--- config.mk ---
export PLATFORM = asap7
export DESIGN_NAME = fetch_ctrl
export DESIGN_NICKNAME = d
export VERILOG_FILES = /design/src/rtl/fetch_pkg.sv /design/src/rtl/fetch_buf.sv /design/src/rtl/fetch_ctrl.sv
export SDC_FILE = /design/constraint.sdc
export NUM_CORES = 1
export LEC_CHECK = 0
export ABC_AREA = 1
export CAP_MARGIN = 0
export CORE_UTILIZATION = 54
export CORNER = TC
export CTS_BUF_LIST = BUFx2_ASAP7_75t_R BUFx4_ASAP7_75t_R BUFx8_ASAP7_75t_R
export DETAILED_ROUTE_END_ITERATION = 10
export DONT_BUFFER_PORTS = 1
export GPL_TIMING_DRIVEN = 0
export PLACE_DENSITY = 0.72
export SYNTH_ARGS = -nofsm -noshare
export SYNTH_HDL_FRONTEND = slang
export SYNTH_HIERARCHICAL = 1
export SYNTH_MINIMUM_KEEP_SIZE = 0
export SYNTH_SLANG_ARGS = --single-unit
export TNS_END_PERCENT = 20
--- constraint.sdc ---
# times in ps, capacitances in fF
create_clock -name clk_i -period 477 [get_ports clk_i]
set_clock_uncertainty 5 [all_clocks]
set_input_delay 23.85 -clock clk_i [delete_from_list [all_inputs] [get_ports clk_i]]
set_output_delay 23.85 -clock clk_i [all_outputs]
set_load 5 [all_outputs]
--- src/rtl/fetch_pkg.sv ---
// Shared definitions for the instruction-fetch controller.
//   BootVectorDefault : default PC of the first fetch after reset
//   fetch_entry_t     : response buffer entry {inst, pc, fault}
//   fetch_state_e     : fetch FSM states
package fetch_pkg;

  localparam logic [31:0] BootVectorDefault = 32'h0000_0100;

  typedef struct packed {
    logic [31:0] inst;
    logic [31:0] pc;
    logic        fault;
  } fetch_entry_t;

  typedef enum logic [1:0] {
    StBoot,
    StFetch,
    StFlush
  } fetch_state_e;

endpackage

--- src/rtl/fetch_buf.sv ---
// Two-entry synchronous FIFO with flush, used both as the response buffer and
// as the in-order request tag queue.
//   clk_i, rst_ni : clock, asynchronous active-low reset
//   flush_i       : empty the FIFO (wins over push/pop)
//   push_i/wdata_i: write an entry (ignored when full)
//   pop_i         : drop the head entry (ignored when empty)
//   rdata_o       : head entry
//   count_o       : number of stored entries (0..2)
module fetch_buf #(
  parameter int unsigned Width = 32
) (
  input  logic             clk_i,
  input  logic             rst_ni,
  input  logic             flush_i,
  input  logic             push_i,
  input  logic [Width-1:0] wdata_i,
  input  logic             pop_i,
  output logic [Width-1:0] rdata_o,
  output logic [1:0]       count_o
);

  logic [Width-1:0] mem_q [2];
  logic [Width-1:0] mem_d [2];
  logic             wr_ptr_q, wr_ptr_d;
  logic             rd_ptr_q, rd_ptr_d;
  logic [1:0]       count_q, count_d;
  logic             do_push, do_pop;

  assign do_push = push_i && (count_q != 2'd2);
  assign do_pop  = pop_i && (count_q != 2'd0);

  always_comb begin
    mem_d    = mem_q;
    wr_ptr_d = wr_ptr_q;
    rd_ptr_d = rd_ptr_q;
    count_d  = count_q;
    if (flush_i) begin
      wr_ptr_d = 1'b0;
      rd_ptr_d = 1'b0;
      count_d  = 2'd0;
    end else begin
      if (do_push) begin
        mem_d[wr_ptr_q] = wdata_i;
        wr_ptr_d        = ~wr_ptr_q;
      end
      if (do_pop) begin
        rd_ptr_d = ~rd_ptr_q;
      end
      count_d = count_q + {1'b0, do_push} - {1'b0, do_pop};
    end
  end

  always_ff @(posedge clk_i or negedge rst_ni) begin
    if (!rst_ni) begin
      mem_q[0] <= '0;
      mem_q[1] <= '0;
      wr_ptr_q <= 1'b0;
      rd_ptr_q <= 1'b0;
      count_q  <= 2'd0;
    end else begin
      mem_q    <= mem_d;
      wr_ptr_q <= wr_ptr_d;
      rd_ptr_q <= rd_ptr_d;
      count_q  <= count_d;
    end
  end

  assign rdata_o = mem_q[rd_ptr_q];
  assign count_o = count_q;

endmodule

--- src/rtl/fetch_ctrl.sv ---
// Instruction-fetch controller: owns the fetch PC, issues in-order word reads
// with at most two credits (outstanding + buffered), buffers responses in a
// 2-entry FIFO and hands one opcode per cycle to decode. Branches discard all
// buffered and in-flight instructions.
//   clk_i, rst_i         : clock, asynchronous active-low reset
//   mem_rd_o/mem_pc_o    : read request and word address
//   mem_accept_i         : request accepted this cycle
//   mem_valid_i/inst/err : in-order read response
//   branch_i/branch_pc_i : redirect request and target
//   stall_i              : decode not ready
//   opcode_*_o           : head instruction, its PC, valid and fault flag
// Optional feature macro FETCH_FAULT_EN: store mem_error_i per entry and
// present it on opcode_fault_o (opcode_o forced to 0 for faulted entries).
module fetch_ctrl
  import fetch_pkg::*;
#(
  parameter logic [31:0] BOOT_VECTOR = BootVectorDefault
) (
  input  logic        clk_i,
  input  logic        rst_i,
  output logic        mem_rd_o,
  output logic [31:0] mem_pc_o,
  input  logic        mem_accept_i,
  input  logic        mem_valid_i,
  input  logic [31:0] mem_inst_i,
  input  logic        mem_error_i,
  input  logic        branch_i,
  input  logic [31:0] branch_pc_i,
  input  logic        stall_i,
  output logic [31:0] opcode_o,
  output logic [31:0] opcode_pc_o,
  output logic        opcode_valid_o,
  output logic        opcode_fault_o
);

`ifdef FETCH_FAULT_EN
  localparam int unsigned EntryW = 65;
`else
  localparam int unsigned EntryW = 64;
`endif

  fetch_state_e state_q, state_d;
  logic [31:0]  pc_q, pc_d;
  logic [1:0]   out_q, out_d;
  logic [1:0]   drop_q, drop_d;

  logic [1:0]        buf_count;
  logic [EntryW-1:0] buf_wdata, buf_rdata;
  logic [31:0]       tag_pc;
  logic [1:0]        tag_count;
  logic              acc, push, pop;
  logic [2:0]        credit_used;
  fetch_entry_t      head;

  assign credit_used = {1'b0, out_q} + {1'b0, buf_count};
  assign mem_rd_o    = (state_q == StFetch) && (credit_used < 3'd2) && !branch_i;
  assign mem_pc_o    = pc_q;
  assign acc         = mem_rd_o && mem_accept_i;

  always_comb begin
    state_d = state_q;
    pc_d    = pc_q;
    drop_d  = drop_q;
    push    = 1'b0;
    // Outstanding count after this cycle's accept and response, stale or not.
    out_d   = out_q + {1'b0, acc} - {1'b0, mem_valid_i};
    if (acc) begin
      pc_d = pc_q + 32'd4;
    end
    if (branch_i) begin
      // A response landing this cycle is already excluded from out_d.
      pc_d    = {branch_pc_i[31:2], 2'b00};
      drop_d  = out_d;
      state_d = (out_d != 2'd0) ? StFlush : StFetch;
    end else begin
      unique case (state_q)
        StBoot: state_d = StFetch;
        StFetch: push = mem_valid_i && (drop_q == 2'd0);
        StFlush: begin
          if (mem_valid_i && (drop_q != 2'd0)) begin
            drop_d = drop_q - 2'd1;
            if (drop_q == 2'd1) begin
              state_d = StFetch;
            end
          end
        end
        default: state_d = StBoot;
      endcase
    end
  end

  always_ff @(posedge clk_i or negedge rst_i) begin
    if (!rst_i) begin
      state_q <= StBoot;
      pc_q    <= BOOT_VECTOR;
      out_q   <= 2'd0;
      drop_q  <= 2'd0;
    end else begin
      state_q <= state_d;
      pc_q    <= pc_d;
      out_q   <= out_d;
      drop_q  <= drop_d;
    end
  end

  // Tag queue mirrors outstanding requests; every response pops one tag,
  // including discarded ones, so it never needs flushing on a branch.
  fetch_buf #(
    .Width (32)
  ) u_tag_q (
    .clk_i   (clk_i),
    .rst_ni  (rst_i),
    .flush_i (1'b0),
    .push_i  (acc),
    .wdata_i (pc_q),
    .pop_i   (mem_valid_i),
    .rdata_o (tag_pc),
    .count_o (tag_count)
  );

`ifdef FETCH_FAULT_EN
  assign buf_wdata = {(mem_error_i ? 32'd0 : mem_inst_i), tag_pc, mem_error_i};
  assign head      = buf_rdata;
`else
  logic unused_err;
  assign unused_err = mem_error_i;
  assign buf_wdata  = {mem_inst_i, tag_pc};
  assign head       = {buf_rdata, 1'b0};
`endif

  logic [1:0] unused_tag_count;
  assign unused_tag_count = tag_count;

  fetch_buf #(
    .Width (EntryW)
  ) u_resp_buf (
    .clk_i   (clk_i),
    .rst_ni  (rst_i),
    .flush_i (branch_i),
    .push_i  (push),
    .wdata_i (buf_wdata),
    .pop_i   (pop),
    .rdata_o (buf_rdata),
    .count_o (buf_count)
  );

  assign opcode_valid_o = (buf_count != 2'd0) && !branch_i;
  assign pop            = opcode_valid_o && !stall_i;
  assign opcode_o       = head.inst;
  assign opcode_pc_o    = head.pc;
  assign opcode_fault_o = head.fault;

endmodule

* Word-level counts from Yosys, hierarchy flattened
Index checks and enable logic that the tools add are counted.
Storage, ports and cells: output and inout bits 99, logic and storage cells 105, bits of input ports 71, bits in registers 238
Operators by class: equal/unequal tests 8, magnitude comparators 7, bitwise logic cells 9, reductions and logical operators 29, muxes and demuxes 29, $add $sub $neg 9
Operator list (number):
- $mux 64 | 4
- $mux 32 | 6
- $bwmux 128 | 1
- $bwmux 64 | 1
- $demux 64 s1 | 1
- $add 32x3->32 const B | 1
- $demux 32 s1 | 1
- $reduce_bool 2->1 | 9
- $mux 2 | 8
- $logic_and 1x1->1 | 13
- $ge 2x2->1 const B | 4
- $not 1->2 | 4
- $add 2x1->2 | 3
- $mux 1 | 6
- $ne 2x2->1 const B | 3
- $ne 3x3->1 const B | 2
- $pmux 2 s3 | 1
- $sub 2x1->2 | 3
- $not 1->1 | 5
- $eq 2x1->1 const B | 2
- $logic_not 2->1 | 2
- $lt 2x1->1 const B | 2
- $reduce_and 2->1 | 2
- $add 2x2->3 | 1
- 5 further kinds | 6

* Longest topological paths before layout
Gate-level depths: netlist of run 1.
depth after elaboration 10, gate-level depth with buffers 15, mapped depth without buffers 12

* Cells and area by module
Netlist of run 1, hierarchy kept.
Modules (own cells, without submodules):
- fetch_buf at u_resp_buf | area an instance 96.549 µm², sequential area each 50.039 µm², cells an instance 589, times used 1
- fetch_buf at u_tag_q | area an instance 50.724 µm², sequential area each 25.777 µm², cells an instance 312, times used 1
- fetch_ctrl | area an instance 37.587 µm², sequential area each 13.647 µm², cells an instance 283, times used 1

* Worst setup path after synthesis of run 1
Ideal clock, no wire load.
path kind reg-to-reg, start reg u_resp_buf.count_q[0] (netlist: u_resp_buf/count_o[0]), end reg u_tag_q/mem_q[35] (netlist bit), cell stages (with the launch flop) 15, arrival 405.9 ps, slack 39.3 ps, period minus slack after synthesis 437.7 ps, required time 445.2 ps, setup time 26.8 ps, path buffers 4, cell sequence DFFASRHQNx1 -> INVx2 -> INVx1 -> NOR2x1 -> NOR2x1 -> NAND3x1 -> BUFx2 -> INVx1 -> BUFx2 -> INVx1 -> AOI21x1 -> AND3x4 -> BUFx12f -> BUFx3 -> OAI21x1
On the way: longest elaborated chain between the ends 6
RTL lines:
- from (decl) | RTL line fetch_buf.sv:26 | logic [1:0] count_q, count_d;
- from (signal assigned) | RTL line fetch_buf.sv:64 | count_q <= count_d;
- $add 2x2->3 | RTL line fetch_ctrl.sv:55 | assign credit_used = {1'b0, out_q} + {1'b0, buf_count};
- $lt 3x2->1 | RTL line fetch_ctrl.sv:56 | assign mem_rd_o = (state_q == StFetch) && (credit_used < 3'd2) && !branch_i;
- $logic_and 1x1->1 (2 in series) | RTL line fetch_ctrl.sv:56
- $logic_and 1x1->1 | RTL line fetch_ctrl.sv:58 | assign acc = mem_rd_o && mem_accept_i;
- net acc | RTL line fetch_ctrl.sv:51 | logic acc, push, pop;
- $logic_and 1x1->1 | RTL line fetch_buf.sv:29 | assign do_push = push_i && (count_q != 2'd2);
- to (signal assigned) | RTL line fetch_buf.sv:61 | mem_q <= mem_d;
- to (decl) | RTL line fetch_buf.sv:22 | logic [Width-1:0] mem_q [2];
The timed path passes the listed nets, and every way through them passes these cells. A chain may end at the register's enable or synchronous reset.

* Worst setup path in the final report of run 1
start reg u_resp_buf.count_q[0] (netlist: u_resp_buf/count_o[0]), end reg u_tag_q/mem_q[60] (netlist bit)
Same word-level chain as after synthesis.

==> results.md, run 1 <==
* Worst-Margin Slew at 173 ps
* Leak pwr at 0.190 µW
* Launching element type of the critical path: register
* Outcome: completed
* Post-layout nets at about 1,900
* Hold Crit Start: branch_pc_i[29]
* Number of nets with antenna violations after routing at 0
* Hold path depth at 7
* Worst path arrival time at 522 ps
* Terminus of the critical flop-to-flop path: u_tag_q/mem_q[60]
* Crit path largest cell delay at 65 ps
* Tightest Hold Check Type: input pin to register
* Max Clock Freq at 2220 MHz
* Share of layout cells above drive strength 1 at 40.4%
* Detailed Place HPWL at 2670 µm
* Worst reg2reg path startpoint: u_resp_buf/count_o[0]
* Die Y at 20.5 µm
* Worst-case hold path end point: mem_pc_o[29]
* Row cnt at a little under 70
* Mapped Area at 185 µm²
* H-tree levels at 1
* Post-synth top flop: DFFASRHQNx1_ASAP7_75t_R
* Min Tclk post-route at around 450 ps
* Count of final setup violators at 0
* Final core utilization at a little over two thirds
* Total of warnings raised by yosys at 34
* Filler cell count in the final layout at 1,647
* CTS tree: built
* Post-detailed-placement cell area at 199 µm²
* Worst vdd rail ir drop at 0.00317 V
* Dominant cell type by count on the critical path: INVx1_ASAP7_75t_R
* Largest net degree at the start of global routing at 120
* Seq cells post-synth at 236
* Setup repair after global routing missed its margin: false
* Final-report hold violation count at 0
* Proportion of register bits with asynchronous set or reset after synthesis at 100%
* Count of pins over their slew limit at 0
* R2r setup slk at ~26 ps
* First-iteration detailed-routing DRC count at 230
* R2R cell count at 15
* Power per unit of standard cell area at 9650 nW/µm²
* Global-route usage over all layers at 11.7%
* Dpl cells at 1,561
* Total die area at 420 µm²
* WL per Instance at 2.08 µm
* Port buffer count at 0
* Total number of clock tree sinks at about 240
* Number of primary I/O pins at 170
* First-pass GRT wire length at 6300 µm
* Die Span X at around 20 µm
* Slowest cell on the critical path: DFFASRHQNx1_ASAP7_75t_R
* Worst Path Required at 549 ps
* Initial Util at between 50% and 60%
* Routed via count divided by cell count at 6.76
* Max_cap viols at 0
* Normalized max-slew margin at 45.9%
* Latest clock arrival within the worst-skew pair at roughly 100 ps
* Core Area at 339 µm²
* Type of destination of the critical path: register
* RePlAce Congestion at 0.559
* Reg clk slew, reported paths at approximately 17 ps
* Area added between synthesis and finish at 27.4%
* Post-route DRC at 0
* Antenna diode count at 0
* Setup_tns at 0 ps
* Sequential fraction of the synthesis area at around half
* Number of distinct standard cells referenced by the synthesized netlist at 40
* Synth Area per Inst at ~0.16 µm²
* Critical path peak fanout at 12
* Number of non-filler instances in the completed layout at 2,002
* CTS root buf: BUFx4_ASAP7_75t_R
* Vias after detailed routing at 13,500
* Total power at 2270 µW
* Number of clock buffers inserted by TritonCTS at 29
* Number of standard cells after synthesis at approximately 1,200
* GR Overflow Total at 0
* First-pass detailed-route iteration total at 4
* Layout Cell Area excl Fill at 236 µm²
* Number of global-route vias before repair at 12,200
* Routed wire length at ~4200 µm
* Period utilisation layout at a little over nine tenths
* Kind of critical path: register to register
* Deepest clock path buffer count at 3
* CP cell instances: INVx2, INVx1, NOR2x1, NOR2x1, NAND3x1, BUFx3, INVx1, BUFx3, INVx1, AOI21x1, AND3x4, BUFx12f, BUFx6f, NAND2x1, OAI21x1
registers in the layout, summed over array words and instances (netlist names):
name and flops:
u_tag_q/rd_ptr_q 1, u_resp_buf/mem_q 128, u_tag_q/mem_q 64, state_q 2, drop_q 2, out_q 2
u_resp_buf/count_o 2, u_tag_q/count_o 2, u_tag_q/wr_ptr_q 1, u_resp_buf/wr_ptr_q 1, mem_pc_o 30, u_resp_buf/rd_ptr_q 1
synthesized netlist by cell type (17+ instances only):
library cell / number / area [µm²]
AND2x2_ASAP7_75t_R: 109 / 9.54
AO22x1_ASAP7_75t_R: 18 / 2.36
NOR2x1_ASAP7_75t_R: 130 / 11.4
AO21x2_ASAP7_75t_R: 85 / 8.68
AO21x1_ASAP7_75t_R: 43 / 3.76
INVx1_ASAP7_75t_R: 53 / 2.32
NAND2x1_ASAP7_75t_R: 116 / 10.1
AND3x1_ASAP7_75t_R: 17 / 1.49
BUFx2_ASAP7_75t_R: 35 / 2.55
XOR2x2_ASAP7_75t_R: 18 / 2.89
DFFASRHQNx1_ASAP7_75t_R: 236 / 89.5
OAI21x1_ASAP7_75t_R: 117 / 13.6
AOI21x1_ASAP7_75t_R: 107 / 12.5
worst max-delay path: cells and delay by family (launching register included):
family / cells / cell delay [ps]
compound gates: 2 / 38
buf+inv: 8 / 214
flops: 1 / 65
simple gates: 5 / 95
per-stage QoR:
stage	setup WS (ps)	hold slack [ps]
floorplan	39.3	-7.82
global placement	-10.9	5.10
detailed placement	-13.5	3.29
CTS	10.5	-34.0
global route	14.2	0.836
finish	26.4	6.42
placed cells by master, fill, tap and decap left out, types with 13 or more instances in the layout:
cell type                Yosys  routed
DFFASRHQNx1_ASAP7_75t_R    236     236
AO21x1_ASAP7_75t_R          43      43
AO22x1_ASAP7_75t_R          18      18
BUFx2_ASAP7_75t_R           35     429
BUFx3_ASAP7_75t_R           13      17
OAI21x1_ASAP7_75t_R        117     117
AOI21x1_ASAP7_75t_R        107     107
NOR2x1_ASAP7_75t_R         130     130
NAND2x1_ASAP7_75t_R        116     116
TIEHIx1_ASAP7_75t_R          3     236
BUFx8_ASAP7_75t_R            0      35
BUFx12f_ASAP7_75t_R         13      13
INVx1_ASAP7_75t_R           53      53
AND2x2_ASAP7_75t_R         109     109
XOR2x2_ASAP7_75t_R          18      18
AND3x1_ASAP7_75t_R          17      17
AO21x2_ASAP7_75t_R          85      85
how the worst max path moves through the flow:
stage	cells past startpoint	startpoint	endpoint
6_report	15	u_resp_buf/count_o[0]	u_tag_q/mem_q[60]
5_1_grt	15	u_resp_buf/count_o[0]	u_tag_q/mem_q[61]
4_1_cts	14	u_resp_buf/count_o[1]	u_tag_q/mem_q[40]
3_5_place_dp	14	u_resp_buf/count_o[0]	u_tag_q/mem_q[40]
3_3_place_gp	14	u_resp_buf/count_o[0]	u_tag_q/mem_q[35]
2_1_floorplan	14	u_resp_buf/count_o[0]	u_tag_q/mem_q[35]
power by group:
group / internal [µW] / total [µW] / switching (µW)
Clock: 267 / 476 / 209
Combinational: 376 / 882 / 506
Sequential: 786 / 914 / 128
cells by family (layout without fill, tap and decap cells):
logic type	after synthesis	count (layout)	synth area share (%)
other	4	245	0.0946
AOI/OAI and AO/OA	390	390	23.7
DFF	236	236	48.4
buffers and inverters	137	578	6.53
and+or+nand+nor	399	399	19.7
xor gates and xnor gates	18	18	1.56
repair_timing:
action,in CTS,in global routing
endpoints found under the hold margin,350,85
hold buffers,324,63
setup endpoints to repair,62,51
setup buffers,1,1
cell type report:
type | count | area, µm² | area share, %
Sequential cell | 236 | 89.5 | 38.0
Timing Repair Buffer | 390 | 29.0 | 12.3
Inverter | 60 | 2.78 | 1.18
Tap cell | 136 | 3.97 | 1.68
Buffer | 77 | 9.32 | 3.96
Clock inverter | 4 | 0.233 | 0.0990
Multi-Input combinational cell | 807 | 83.1 | 35.3
Clock buffer | 47 | 6.88 | 2.92
Tie cell | 245 | 10.7 | 4.55
routing by layer:
layer  global-route usage (%)  part of all wire (%)  up-vias  wire, µm
M4                       2.43                    11      119       465
M1                          -                     -     4981         -
M6                          0                     0        0         0
M7                          0                     0        -         0
M5                       1.87                   2.2        0        92
M2                       28.2                    36     7504      1480
M3                       24.6                    51      939      2120
No activity file was read; power rests on OpenSTA's default activity.
==> run 2: changes to the inputs <==
--- a/config.mk
+++ b/config.mk
@@ -14,6 +14,8 @@
 export DONT_BUFFER_PORTS = 1
 export GPL_TIMING_DRIVEN = 0
 export PLACE_DENSITY = 0.72
+export REMOVE_ABC_BUFFERS = 1
+export SETUP_SLACK_MARGIN = 15.0
 export SYNTH_ARGS = -nofsm -noshare
 export SYNTH_HDL_FRONTEND = slang
 export SYNTH_HIERARCHICAL = 1
==> results.md, run 2 (synthesis gave the netlist of run 1 again) <==
* Sequential share of power at between 40% and 50%
* Latest clock arrival within the worst-skew pair at 104 ps
* Row cnt at between 60 and 70
* Die Span X at 20.5 µm
* Period utilisation layout at 96.4%
* Flip-flop count of the largest register, all copies and words added at roughly 130
* CP cell instances: INVx2, INVx1, NOR2x1, NOR2x1, NAND3x2, NAND2x1, INVx1, AO22x1, BUFx2, AO21x1
* Max Clock Freq at 2170 MHz
* First-iteration detailed-routing DRC count at 221
* FF+latch area at 89.5 µm²
* Post-layout nets at 1,831
* Antenna diode count at 0
* CTS tree: built
* Critical path peak fanout at 29
* Count of final setup violators at 0
* Area added between synthesis and finish at 24.2%
* Launching element type of the critical path: register
* Worst vdd rail ir drop at about 0.0032 V
* Initial Util at roughly 55%
* Count of pins over their slew limit at 0
* Final-report hold violation count at 0
* Share of power burned in the clock network at 22.1%
* Final core utilization at 67.7%
* Vias after detailed routing at about 13,000
* Port buffer count at 0
* Detailed Place HPWL at around 2300 µm
* Crit path largest cell delay at 110 ps
* RePlAce Congestion at roughly 0.53
* Number of primary I/O pins at 170
* Kind of critical path: register to register
* Setup repair after global routing missed its margin: true
* Tightest Hold Check Type: input pin to register
* Worst path arrival time at 533 ps
* Largest net degree at the start of global routing at 211
* Top library cells by usage in the layout, fill and taps aside: 367 x BUFx2_ASAP7_75t_R, 236 x DFFASRHQNx1_ASAP7_75t_R, 236 x TIEHIx1_ASAP7_75t_R
* Cell Int Power at 1420 µW
* R2R cell count at 10
* H-tree levels at 1
* Leak pwr at around 0.18 µW
* Wire length the detailed router placed on M2 at 1450 µm
* Global-route usage over all layers at between 10 and 15%
* Number of nets with antenna violations after routing at 0
* Reg clk slew, reported paths at about 16 ps
* Normalized max-slew margin at 15.7%
* Hold path depth at 7
* Worst reg2reg path startpoint: u_resp_buf/count_o[0]
* Terminus of the critical flop-to-flop path: mem_pc_o[16]
* First-pass GRT wire length at 6130 µm
* Total power at 2240 µW
* Switching part of the total power at 36.7%
* Max_cap viols at 0
* Core Area at 339 µm²
* Total die area at 420 µm²
* Largest register by flop count: u_resp_buf/mem_q
* Min Tclk post-route at 460 ps
* Part of the power in combinational logic at 36.9%
* Total number of clock tree sinks at roughly 240
* Hold Crit Start: branch_pc_i[25]
* Worst setup slack after layout at between 15 and 20 ps
* Worst Path Required at 550 ps
* Die Y at 20.5 µm
* Commonest non-fill, non-tap cell in the layout: BUFx2_ASAP7_75t_R
* Routed via count divided by cell count at 6.93
* First-pass detailed-route iteration total at 4
* CTS root buf: BUFx4_ASAP7_75t_R
* Filler cell count in the final layout at 1,626
* Minimum setup slack after placement at -123 ps
* DR WL M4 at 469 µm
* R2r setup slk at about 17 ps
* Detailed-routed wire length on M3 at 2140 µm
* Worst-Margin Slew at between 200 and 300 ps
* Worst-case hold path end point: mem_pc_o[25]
* Outcome: completed
* Number of global-route vias before repair at 11,900
* Deepest clock path buffer count at 3
* Net switching power figure at 823 µW
* Slowest cell on the critical path: INVx1_ASAP7_75t_R
* Post-route DRC at 0
* Area used by multi-input combinational logic at 84.0 µm²
* Number of clock buffers inserted by TritonCTS at 29
* Share of layout cells above drive strength 1 at 37.8%
* Type of destination of the critical path: register
* WL per Instance at 2.18 µm
* Power per unit of standard cell area at 9770 nW/µm²
* GR Overflow Total at 0
* Routed wire length at 4180 µm
run 2: changes by cell type in the layout (fill, tap and decap cells not counted), sizes merged:
cell	delta
AND2	+2
AND3	+2
BUF	-87
INV	-2
run 2: power by group through the flow:
stage	sequential (µW)	combinational, µW	clock (µW)
3_3_place_gp	928	723	0
5_1_grt	931	865	517
6_report	920	827	496
4_1_cts	921	813	499
3_5_place_dp	933	734	0
2_1_floorplan	915	674	0
run 2: critical path: cells and delay by family (launching register included):
kind | cells | cell delay (ps)
buffers and inverters | 4 | 183
AND/OR/NAND/NOR | 4 | 91
flip-flops | 1 | 79
AO/OA/AOI/OAI | 2 | 63
run 2: area by class of cell:
class                           instances  share of cell area [%]
Multi-Input combinational cell        811                    36.6
Tap cell                              136                    1.73
Clock inverter                          2                  0.0508
Inverter                               60                    1.32
Sequential cell                       236                    39.0
Clock buffer                           50                    3.23
Tie cell                              245                    4.67
Timing Repair Buffer                  377                    13.5
run 2: worst max-delay path by stage:
stage | cells after the start | end | startpoint
6_report | 10 | mem_pc_o[16] | u_resp_buf/count_o[0]
5_1_grt | 10 | mem_pc_o[10] | u_resp_buf/count_o[0]
4_1_cts | 11 | u_tag_q/mem_q[14] | u_resp_buf/count_o[0]
3_5_place_dp | 11 | u_tag_q/mem_q[60] | u_resp_buf/count_o[0]
3_3_place_gp | 2 | opcode_pc_o[15] | u_resp_buf/rd_ptr_q
2_1_floorplan | 3 | u_resp_buf/rd_ptr_q | u_resp_buf/rd_ptr_q
run 2: through the flow:
step / std cells / hold slack (ps) / setup TNS, ps / instance area [µm²]
after global routing: 1917 / 0.679 / 0 / 230
after global placement: 1484 / 3.16 / -45806 / 190
final: 1917 / 2.88 / 0 / 230
after CTS: 1857 / -28.1 / 0 / 224
after floorplan: 1348 / -7.82 / -13725 / 186
after detailed placement: 1494 / 2.77 / -7339 / 193
run 2: metal layers:
layer  vias to the layer above  track usage [%]  part of all wire, %
M7                           -                0                    0
M6                           0                0                    0
M5                           0             2.10                  2.8
M4                         126             2.59                   11
M3                         940             24.0                   51
M2                        7408             26.3                   35
M1                        4815                -                    -
run 2: timing repair:
item | in CTS | in global routing
gates cloned | 1 | 3
setup buffers | 0 | 8
hold endpoints to repair | 356 | 103
hold buffers | 310 | 47
pin swaps | 1 | 5
endpoints found under the setup margin | 106 | 145
